`src/rtl/axis_fifo_pkg.sv`:
```
// Shared types and constants for the FifoCore read-side AXI4-Stream adapter.
package axis_fifo_pkg;

   localparam int DLEN_DEFAULT = 8;
   localparam int BUF_DEPTH    = 3;

   typedef logic [1:0] buf_ptr_t;
   typedef logic [1:0] buf_cnt_t;

   // Circular pointer advance; the buffer is not a power of two deep.
   function automatic buf_ptr_t ptr_inc(input buf_ptr_t p);
      return (p == buf_ptr_t'(BUF_DEPTH - 1)) ? '0 : p + 2'd1;
   endfunction

endpackage

```
`src/rtl/axis_rd_skid_buf.sv`:
```
// Three-entry circular prefetch buffer: push at tail, pop at head, registered head data.
module axis_rd_skid_buf
   import axis_fifo_pkg::*;
#(
   parameter int DLEN = DLEN_DEFAULT
) (
   input  logic            clk,
   input  logic            rstn,
   input  logic            push,
   input  logic [DLEN-1:0] push_data,
   input  logic            pop,
   output buf_cnt_t        count,
   output logic [DLEN-1:0] head_data
);

   logic [DLEN-1:0] mem_q [BUF_DEPTH];
   logic [DLEN-1:0] mem_d [BUF_DEPTH];
   buf_ptr_t        head_q, head_d;
   buf_ptr_t        tail_q, tail_d;
   buf_cnt_t        count_q, count_d;

   // The caller never pushes when full nor pops when empty.
   always_comb begin
      mem_d   = mem_q;
      head_d  = head_q;
      tail_d  = tail_q;
      count_d = count_q;
      if (push) begin
         mem_d[tail_q] = push_data;
         tail_d        = ptr_inc(tail_q);
      end
      if (pop) begin
         head_d = ptr_inc(head_q);
      end
      case ({push, pop})
         2'b10:   count_d = count_q + 2'd1;
         2'b01:   count_d = count_q - 2'd1;
         default: count_d = count_q;
      endcase
   end

   always_ff @(posedge clk or negedge rstn) begin
      if (!rstn) begin
         for (int i = 0; i < BUF_DEPTH; i++) mem_q[i] <= '0;
         head_q  <= '0;
         tail_q  <= '0;
         count_q <= '0;
      end else begin
         mem_q   <= mem_d;
         head_q  <= head_d;
         tail_q  <= tail_d;
         count_q <= count_d;
      end
   end

   assign count     = count_q;
   assign head_data = mem_q[head_q];

endmodule

```
`src/rtl/axis_fifo_rd_adapter.sv`:
```
// FifoCore read port (pulse read, 1-cycle latency) to AXI4-Stream master.
// Optional TLAST framing with macro AXIS_RD_ADAPTER_TLAST_EN (PKT_LEN beats per packet).
module axis_fifo_rd_adapter
   import axis_fifo_pkg::*;
#(
   parameter int DLEN = DLEN_DEFAULT
`ifdef AXIS_RD_ADAPTER_TLAST_EN
   ,
   parameter int PKT_LEN = 16
`endif
) (
   input  logic            clk,
   input  logic            rstn,
   output logic            o_fifo_ren,
   input  logic [DLEN-1:0] i_fifo_rdata,
   input  logic            i_fifo_rempty,
   output logic            m_axis_tvalid,
   input  logic            m_axis_tready,
   output logic [DLEN-1:0] m_axis_tdata
`ifdef AXIS_RD_ADAPTER_TLAST_EN
   ,
   output logic            m_axis_tlast
`endif
);

   // Handshake: a beat transfers on a rising edge where tvalid && tready; tvalid and
   // tdata come only from registers, and tready reaches nothing but register inputs.
   logic     inflight_q, inflight_d;
   logic     fifo_ren;
   logic     room;
   logic     pop;
   buf_cnt_t buf_count;

   // A read is only issued when its data is guaranteed a slot on arrival.
   assign room = ({1'b0, buf_count} + {2'b00, inflight_q}) < 3'(BUF_DEPTH);

   always_comb begin
      fifo_ren   = !i_fifo_rempty && room;
      inflight_d = fifo_ren;
   end

   always_ff @(posedge clk or negedge rstn) begin
      if (!rstn) inflight_q <= 1'b0;
      else       inflight_q <= inflight_d;
   end

   assign o_fifo_ren    = fifo_ren;
   assign m_axis_tvalid = (buf_count != '0);
   assign pop           = m_axis_tvalid && m_axis_tready;

   axis_rd_skid_buf #(
      .DLEN(DLEN)
   ) u_buf (
      .clk      (clk),
      .rstn     (rstn),
      .push     (inflight_q),
      .push_data(i_fifo_rdata),
      .pop      (pop),
      .count    (buf_count),
      .head_data(m_axis_tdata)
   );

`ifdef AXIS_RD_ADAPTER_TLAST_EN
   localparam int BW = $clog2(PKT_LEN) + 1;
   localparam logic [BW-1:0] LAST_BEAT = BW'(PKT_LEN - 1);

   logic [BW-1:0] beat_q, beat_d;

   always_comb begin
      beat_d = beat_q;
      if (pop) beat_d = (beat_q == LAST_BEAT) ? '0 : beat_q + 1'b1;
   end

   always_ff @(posedge clk or negedge rstn) begin
      if (!rstn) beat_q <= '0;
      else       beat_q <= beat_d;
   end

   assign m_axis_tlast = (beat_q == LAST_BEAT) && m_axis_tvalid;
`endif

endmodule

```
`config.mk`:
```
export PLATFORM = asap7
export DESIGN_NAME = axis_fifo_rd_adapter
export DESIGN_NICKNAME = d
export VERILOG_FILES = /design/src/rtl/axis_fifo_pkg.sv /design/src/rtl/axis_rd_skid_buf.sv /design/src/rtl/axis_fifo_rd_adapter.sv
export SDC_FILE = /design/constraint.sdc
export NUM_CORES = 1
export LEC_CHECK = 0
export ABC_AREA = 1
export BUFFER_PORTS_ARGS = -buffer_cell BUFx3_ASAP7_75t_R
export CORE_AREA = 1 1 9 9.2
export CORNER = TC
export CTS_CLUSTER_DIAMETER = 10
export DETAILED_ROUTE_END_ITERATION = 6
export DIE_AREA = 0 0 10 10.2
export HOLD_SLACK_MARGIN = 8.0
export PLACE_DENSITY = 0.68
export SYNTH_ARGS = -nofsm -noshare
export SYNTH_HDL_FRONTEND = slang
export SYNTH_SLANG_ARGS = --single-unit
```
`constraint.sdc`:
```
# times in ps, capacitances in fF
create_clock -name clk -period 320 [get_ports clk]
set_input_delay 16 -clock clk [delete_from_list [all_inputs] [get_ports clk]]
set_output_delay 16 -clock clk [all_outputs]
set_load 1 [all_outputs]
```
==> results of run 1 <==
[worst max-delay path: stages, from the launching register on]
cell         delay [ps]
DFFASRHQNx1          80
BUFx6f               29
NAND2x2              32
NOR2x1               18
OR3x1                33
BUFx3                20
[report_power, final]
group	internal [mW]	switching, mW
combinational	0.158	0.139
sequential	0.185	0.0497
clock	0.0397	0.0364
total	0.383	0.225
[flip-flops by register name (all words and copies together) (netlist names)]
name and cells:
u_buf.count 2, inflight_q 1, u_buf.mem_q 24, u_buf.head_q 2
u_buf.tail_q 2
[final timing paths]
kind,startpoint,to,slack [ps],cells after the start
min in group clk,i_fifo_rempty,inflight_q,16,5
worst max-delay path,u_buf.head_q[0],m_axis_tdata[5],44,5
worst min register to register,u_buf.mem_q[6],u_buf.mem_q[6],75,2
worst min-delay path,rstn,u_buf.mem_q[15],15,3
max in group asynchronous,rstn,u_buf.mem_q[0],274,3
worst max register to register,inflight_q,u_buf.mem_q[1],67,5
[Yosys cell counts, types with 2 or more instances]
cell type	n	area, sq um
AND3x1	11	0.962
NAND2x2	2	0.292
NAND2x1	4	0.350
NOR2x1	44	3.85
OR3x1	8	0.700
NAND3x1	2	0.321
BUFx12f	3	0.787
DFFASRHQNx1	31	11.8
INVx1	15	0.656
BUFx6f	3	0.437
AO21x1	25	2.19
AO21x2	4	0.408
[cells by family (layout without fill, tap and decap cells)]
group / Yosys count / count (layout) / synth area share (%)
other: 1 / 31 / 0.185
AND/OR/NAND/NOR: 73 / 73 / 28.1
AO/OA/AOI/OAI: 31 / 31 / 11.9
flip-flops: 31 / 31 / 49.6
XOR/XNOR: 2 / 2 / 1.35
buffers and inverters: 23 / 72 / 8.80
[per-stage QoR]
stage	setup slack (ps)	instance area (sq um)
floorplan	109	25.0
global placement	67.2	27.5
detailed placement	67.3	27.5
CTS	7.69	29.8
global route	31.9	30.2
finish	43.7	30.2
[cell type report]
type	instances	area [sq um]	area share [%]
tap	60	1.75	5.80
timing repair buffer	48	3.95	13.1
multi-input combinational	106	9.81	32.5
inverter	16	0.744	2.47
sequential	31	11.8	39.0
clock buffer	8	0.787	2.61
tie	31	1.36	4.50
[routing by layer]
metal	vias up	wire length (microns)	share of wire, %	GRT usage, %
M1	637	-	-	-
M4	15	22	5.7	1.88
M5	0	15	3.9	2.19
M3	54	196	51	10.7
M2	840	153	40	9.99
M6	0	0	0	0
M7	-	0	0	0
[what timing repair did]
item,4_1_cts,5_1_grt
setup buffers,0,3
resized for setup,0,0
endpoints found under the setup margin,0,1
hold endpoints to repair,59,0
hold buffers,21,0
==> metrics, run 1 <==
MaxCap Viol Count 0; Worst-Margin Slew 133 ps; overall power 0.607 mW; first-pass GRT wire length 642 microns; critical path endpoint category output pin; Top-Level Pins 22; CP Class reg2out; sequential area share after synthesis 49.6%; Worst Path Arrival 260 ps; Vias 1546; Layout Cells excl Fill 300; static leakage 18.9 nW; grt ovf 0; CP startpoint kind register; Ys Warns 1; fill count 360; Required @ worst endpoint 304 ps; Antenna Cells 0; post-synth cell types 21; CP max FO 9; largest net degree at the start of global routing 32; VDD IR max 0.00342 V; fmax 3620 MHz; cells after synthesis 161; most common cell after layout, fill and taps aside NOR2x1; placer congestion estimate 0.519; DP Cell Count 268; Initial Utilization 36.8%; Core ar. 64.3 sq um; Routed WL per cell 1.29 microns; HPWL after DPL 276 microns; Hold WS 14.5 ps; status complete, no violations; Root Buffer BUFx2; CTS tree built; RSZ-0062 raised after global routing false; Main synth FF type DFFASRHQNx1; TritonCTS Buffers 5; vias in the first global route 1488; Rel. slew slack 58.4%; Slew Viols, Final 0; Worst-path clk slew 27 ps; Hold Path Class in2async; die height 10.2 microns; H-tree depth 2; most frequent cells in the layout NOR2x1 (44), DFFASRHQNx1 (31), TIEHIx1 (31); period utilization 86.3%; die area 102 sq um; final hold viol count 0; IO buf count 21; mapped cell area 23.7 sq um; Avg Inst Size Synth 0.147 sq um; pwr dens 20100 nW/um^2; Final setup viols 0; antenna viol nets, final 0; DR vias/cell 5.15; share of cells above drive strength 1 27.5%; clk sinks 31; 1st-pass router iterations 2; Worst Clk Skew 4.10 ps; die width 10 microns; WL final 387 microns; Max clock buf depth 2; TNS Setup 0 ps; DRT iter0 DRCs 43; Synth async-reset ratio 100%; GRT Total Usage 5.08%; Area growth, synth to finish 27.3%; worst-skew pair later-pin latency 49 ps; row count 30; Final min period 276 ps; number of remaining DRC errors 0; FF+latch count, synth 31; final design utilization 46.9%; Nets 251
Note: power is estimated with default switching activity, not from simulation.
==> inputs of run 2 (changes only) <==
--- a/config.mk
+++ b/config.mk
@@ -7,13 +7,15 @@
 export LEC_CHECK = 0
 export ABC_AREA = 1
 export BUFFER_PORTS_ARGS = -buffer_cell BUFx3_ASAP7_75t_R
-export CORE_AREA = 1 1 9 9.2
+export CORE_AREA = 1 1 9.1 9.3
 export CORNER = TC
 export CTS_CLUSTER_DIAMETER = 10
 export DETAILED_ROUTE_END_ITERATION = 6
-export DIE_AREA = 0 0 10 10.2
+export DIE_AREA = 0 0 10.1 10.3
 export HOLD_SLACK_MARGIN = 8.0
 export PLACE_DENSITY = 0.68
 export SYNTH_ARGS = -nofsm -noshare
 export SYNTH_HDL_FRONTEND = slang
+export SYNTH_HIERARCHICAL = 1
+export SYNTH_MINIMUM_KEEP_SIZE = 0
 export SYNTH_SLANG_ARGS = --single-unit
==> run 2 against run 1 <==
  * Final area is 1.1% higher
  * Synthesized area is 1.6% higher
  * Die area is 2.0% higher
  * Via count is 3.5% lower
  * Synthesized cell count is 5.6% lower
  * Critical path depth stayed put
  * Count of clock-buffer cells in the layout stayed put
  * Maximum frequency is 2.6% higher
  * Power is 3.1% higher
  * Sequential power is 5% higher
  * Non-clock buffer count is 1 lower
  * Largest power group unchanged
==> metrics, run 2 <==
status complete, no violations (unchanged); WL final 383 microns (was 387 microns); Vias 1492 (was 1546); clk sinks 31 (unchanged); MaxCap Viol Count 0 (unchanged); ranking of synthesized cells by area DFFASRHQNx1 (49%), OAI21x1 (16%), NAND2x1 (8.7%) (was DFFASRHQNx1 (50%), NOR2x1 (16%), AO21x1 (9.2%)); share of Yosys cell area claimed by the top area cell type 48.8% (was 49.6%); 1st-pass router iterations 2 (unchanged); Final setup viols 0 (unchanged); Worst-path clk slew 32 ps (was 27 ps); post-placement cell area 27.9 sq um (was 27.5 sq um); TNS Setup 0 ps (unchanged); DP Cell Count 258 (was 268); die area 104 sq um (was 102 sq um); Nets 239 (was 251); TritonCTS Buffers 5 (unchanged); pre-CTS setup slack 67.1 ps (was 67.3 ps); VDD IR max 0.00354 V (was 0.00342 V); Worst-Margin Slew 137 ps (was 133 ps); HPWL after DPL 285 microns (was 276 microns); setup ws final 50.7 ps (was 43.7 ps); CP max FO 9 (unchanged); most instantiated cells after synthesis OAI21x1 (32), DFFASRHQNx1 (31), NAND2x1 (24) (was NOR2x1 (44), DFFASRHQNx1 (31), AO21x1 (25)); cells resized by post-CTS repair 0 (unchanged); GRT Total Usage 5.03% (was 5.08%); share of cells above drive strength 1 31.1% (was 27.5%); setup bufs post-CTS 0 (unchanged); antenna viol nets, final 0 (unchanged); Avg Inst Size Synth 0.158 sq um (was 0.147 sq um); first-pass GRT wire length 656 microns (was 642 microns); post-synth cell types 23 (was 21); Hold Path Class in2async (unchanged); Hold-fix buffers, CTS 22 (was 21); Final min period 269 ps (was 276 ps); Ys Warns 33 (was 1); CP Class reg2out (unchanged); Initial Utilization 36.9% (was 36.8%); Root Buffer BUFx2 (unchanged); Rel. slew slack 57.3% (was 58.4%); Core ar. 65.2 sq um (was 64.3 sq um); DR WL M4 26 microns (was 22 microns); most common cell after layout, fill and taps aside OAI21x1 (was NOR2x1); most frequent cell after synthesis OAI21x1 (was NOR2x1); IO buf count 21 (unchanged); DRT iter0 DRCs 20 (was 43); grt ovf 0 (unchanged); die height 10.3 microns (was 10.2 microns); Hold WS 13.2 ps (was 14.5 ps); WL M2 150 microns (was 153 microns); number of remaining DRC errors 0 (unchanged); mapped cell area 24.1 sq um (was 23.7 sq um); row count 30 (unchanged); Required @ worst endpoint 304 ps (about the same); Synth async-reset ratio 100% (unchanged); FF+latch count, synth 31 (unchanged); static leakage 19.8 nW (was 18.9 nW); largest net degree at the start of global routing 32 (unchanged); Main synth FF type DFFASRHQNx1 (unchanged); CP startpoint kind register (unchanged); vias in the first global route 1513 (was 1488); Top-Level Pins 22 (unchanged); most frequent cells in the layout OAI21x1 (32), DFFASRHQNx1 (31), TIEHIx1 (31) (was NOR2x1 (44), DFFASRHQNx1 (31), TIEHIx1 (31)); worst-skew pair later-pin latency 50 ps (was 49 ps); H-tree depth 2 (unchanged); Post-Layout Inst Area 30.5 sq um (was 30.2 sq um); period utilization 84.2% (was 86.3%); Routed WL per cell 1.33 microns (was 1.29 microns); Slew Viols, Final 0 (unchanged); sequential area share after synthesis 48.8% (was 49.6%); Routed M3 length 188 microns (was 196 microns); RSZ-0062 raised after global routing false (unchanged); pwr dens 20600 nW/um^2 (was 20100 nW/um^2); CTS tree built (unchanged); placer congestion estimate 0.497 (was 0.519); DR vias/cell 5.18 (was 5.15); Antenna Cells 0 (unchanged); cells after synthesis 152 (was 161); final hold viol count 0 (unchanged); Worst Clk Skew 3.61 ps (was 4.10 ps); Max clock buf depth 2 (unchanged); Area growth, synth to finish 26.6% (was 27.3%); Layout Cells excl Fill 288 (was 300); Worst Path Arrival 253 ps (was 260 ps); largest register by flop count u_buf/mem_q (was u_buf.mem_q); fmax 3710 MHz (was 3620 MHz); Synth area leader DFFASRHQNx1 (unchanged); die width 10.1 microns (was 10 microns); critical path endpoint category output pin (unchanged); max reg flops 24 (unchanged)
==> run 2: kinds of logic (layout without fill, tap and decap cells) <==
logic type | Yosys count | after routing | share of synthesized area [%]
XOR/XNOR | 3 | 3 | 2.00
AO/OA/AOI/OAI | 46 | 46 | 22.8
flip-flops | 31 | 31 | 48.8
AND/OR/NAND/NOR | 38 | 38 | 15.7
buffers and inverters | 32 | 79 | 10.3
other | 2 | 31 | 0.363
==> run 2: where the power goes <==
group          switching (mW)  total (mW)  internal (mW)
combinational           0.153       0.287          0.134
sequential             0.0505       0.246          0.196
clock                  0.0390      0.0939         0.0549
total                   0.242       0.627          0.384
==> run 2: area by class of cell <==
| type | instances | area, sq um |
|---|---|---|
| sequential | 31 | 11.8 |
| timing repair buffer | 47 | 3.79 |
| tap | 60 | 1.75 |
| multi-input combinational | 87 | 9.75 |
| inverter | 24 | 1.09 |
| clock buffer | 8 | 0.977 |
| tie | 31 | 1.36 |
| fill | 366 | 34.7 |
==> run 2: layer usage <==
metal  track usage, %  part of all wire [%]  vias to the layer above
M7                  0                     0                        -
M4               1.67                   6.8                       18
M5               2.38                   4.7                        2
M2               10.4                    39                      823
M3               10.2                    49                       51
M6                  0                     0                        0
M1                  -                     -                      598
==> run 2: critical path, cell delays in order (launching register included) <==
cell and delay [ps]:
DFFASRHQNx1 74, INVx1 29, NOR2x2 34, AOI22x1 28, OAI21x1 14, BUFx3 22
==> run 2: worst paths after layout <==
check / from / endpoint / slack [ps] / cells past startpoint
max in group asynchronous: rstn / u_buf/head_q[0] / 272 / 3
hold reg to reg: u_buf/mem_q[21] / u_buf/mem_q[21] / 55 / 1
hold / removal: rstn / u_buf/mem_q[3] / 13 / 3
setup / recovery: u_buf/head_q[1] / m_axis_tdata[7] / 51 / 5
setup reg to reg: inflight_q / u_buf/mem_q[8] / 71 / 5
min in group clk: i_fifo_rempty / inflight_q / 18 / 5
==> run 2: per-stage QoR <==
step                      util, %  power [mW]
final                        46.8       0.627
after global placement       42.8       0.532
after floorplan                 -       0.485
after global routing         46.8       0.654
after detailed placement     42.8       0.537
after CTS                    46.8       0.634
==> inputs of run 3 (changes only) <==
==> constraint.sdc (replaced) <==
# times in ps, capacitances in fF
create_clock -name clk -period 270 [get_ports clk]
set_input_delay 13.5 -clock clk [delete_from_list [all_inputs] [get_ports clk]]
set_output_delay 13.5 -clock clk [all_outputs]
set_load 1 [all_outputs]
==> run 3 against run 2 <==
  * Final area increased by 0.57%
  * Die area unchanged
  * Routed wire length increased by 0.52%
  * Combinational power increased by 27%
  * Global-route usage decreased by 0.19 points
  * Sequential share of layout area decreased by 0.22 points
  * Clock skew decreased by 0.33 ps
==> metrics, run 3 (synthesis results as in run 2) <==
H-tree depth 2 (unchanged); CP max FO 5 (was 9); static leakage 20.0 nW (was 19.8 nW); DRT iter0 DRCs 16 (was 20); RSZ-0062 raised after global routing false (unchanged); die width 10.1 microns (unchanged); pwr dens 23400 nW/um^2 (was 20600 nW/um^2); VDD IR max 0.00387 V (was 0.00354 V); Vias 1542 (was 1492); CP startpoint kind register (unchanged); number of remaining DRC errors 0 (unchanged); Worst-path clk slew 27 ps (was 32 ps); clk sinks 31 (unchanged); HPWL after DPL 270 microns (was 285 microns); overall power 0.717 mW (was 0.627 mW); WL final 385 microns (was 383 microns); Initial Utilization 36.9% (unchanged); IO buf count 21 (unchanged); Core ar. 65.2 sq um (unchanged); Root Buffer BUFx2 (unchanged); CP Class reg2out (unchanged); row count 30 (unchanged); grt ovf 0 (unchanged); die area 104 sq um (unchanged); Routed WL per cell 1.32 microns (was 1.33 microns); final hold viol count 0 (unchanged); TNS Setup 0 ps (unchanged); first-pass GRT wire length 633 microns (was 656 microns); max reg flops 24 (unchanged); most frequent cells in the layout OAI21x1 (32), DFFASRHQNx1 (31), TIEHIx1 (31) (unchanged); Nets 245 (was 239); largest register by flop count u_buf/mem_q (unchanged); Final setup viols 0 (unchanged); Final min period 250 ps; GRT Total Usage 4.84% (was 5.03%); die height 10.3 microns (unchanged); period utilization 92.5%; placer congestion estimate 0.495 (was 0.497); reg2reg setup slack 29 ps (was 71 ps); most common cell after layout, fill and taps aside OAI21x1 (unchanged); critical path endpoint category output pin (unchanged); Hold WS 11.8 ps (was 13.2 ps); Antenna Cells 0 (unchanged); Required @ worst endpoint 257 ps (was 304 ps); Top-Level Pins 22 (unchanged); Slew Viols, Final 0 (unchanged); share of cells above drive strength 1 33.2% (was 31.1%); fill count 370 (was 366); worst-skew pair later-pin latency 49 ps (was 50 ps); pre-CTS setup slack 34.7 ps (was 67.1 ps); Worst-Margin Slew 136 ps (was 137 ps); largest net degree at the start of global routing 32 (unchanged); Worst Path Arrival 236 ps (was 253 ps); Worst Clk Skew 3.28 ps (was 3.61 ps); MaxCap Viol Count 0 (unchanged); Max clock buf depth 2 (unchanged); status complete, no violations (unchanged); Rel. slew slack 57.5% (was 57.3%); Hold Path Class in2async (unchanged); CTS tree built (unchanged); Area growth, synth to finish 27.3% (was 26.6%); post-placement cell area 28.1 sq um (was 27.9 sq um); 1st-pass router iterations 3 (was 2); setup ws final 20.4 ps (was 50.7 ps); vias in the first global route 1398 (was 1513); Post-Layout Inst Area 30.6 sq um (was 30.5 sq um); TritonCTS Buffers 5 (unchanged); DR vias/cell 5.28 (was 5.18); antenna viol nets, final 0 (unchanged); fmax 4010 MHz
[run 3: power by group]
part | internal [mW] | total, mW | leakage (nW) | switching (mW)
Clock | 0.0226 | 0.0642 | 0.409 | 0.0416
Sequential | 0.232 | 0.288 | 5.33 | 0.0560
Combinational | 0.172 | 0.365 | 14.2 | 0.193
[run 3: worst max-delay path, stage by stage (launching register included)]
cell and delay (ps):
DFFASRHQNx1 73, INVx2 29, NOR2x2 27, AOI22x1 23, OAI21x1 14, BUFx3 20
[run 3: layout make-up]
type / count / area (sq um) / share of cell area (%)
Clock buffer: 6 / 0.437 / 1.43
Inverter: 24 / 1.11 / 3.62
Multi-Input combinational cell: 88 / 9.96 / 32.5
Sequential cell: 31 / 11.8 / 38.3
Tap cell: 60 / 1.75 / 5.71
Tie cell: 31 / 1.36 / 4.42
Timing Repair Buffer: 52 / 4.29 / 14.0
[run 3: final timing paths]
path / from / endpoint / cells after the start
worst min-delay path: rstn / u_buf/mem_q[17] / 3
worst max-delay path: u_buf/head_q[1] / m_axis_tdata[2] / 5
min in group clk: i_fifo_rempty / inflight_q / 5
worst min register to register: u_buf/mem_q[19] / u_buf/mem_q[19] / 1
max in group asynchronous: rstn / u_buf/mem_q[20] / 3
worst max register to register: u_buf/count[0] / u_buf/count[1] / 6
[run 3: layer usage]
layer  global-route usage [%]  wire length [microns]
M7                          0                      0
M2                       10.2                    145
M5                       2.42                     17
M3                       9.25                    192
M4                       1.91                     29
M6                          0                      0
[run 3: repair_timing]
action                     in CTS  in global routing
gates resized for setup         0                  3
hold buffers                   22                  0
setup buffers                   0                  3
hold endpoints to repair       58                  0
setup endpoints to repair       0                  8
[run 3: per-stage QoR]
step,utilization [%],instances
finish,47.0,292
global placement,43.1,260
detailed placement,43.1,260
global route,47.0,292
floorplan,-,181
CTS,46.2,288
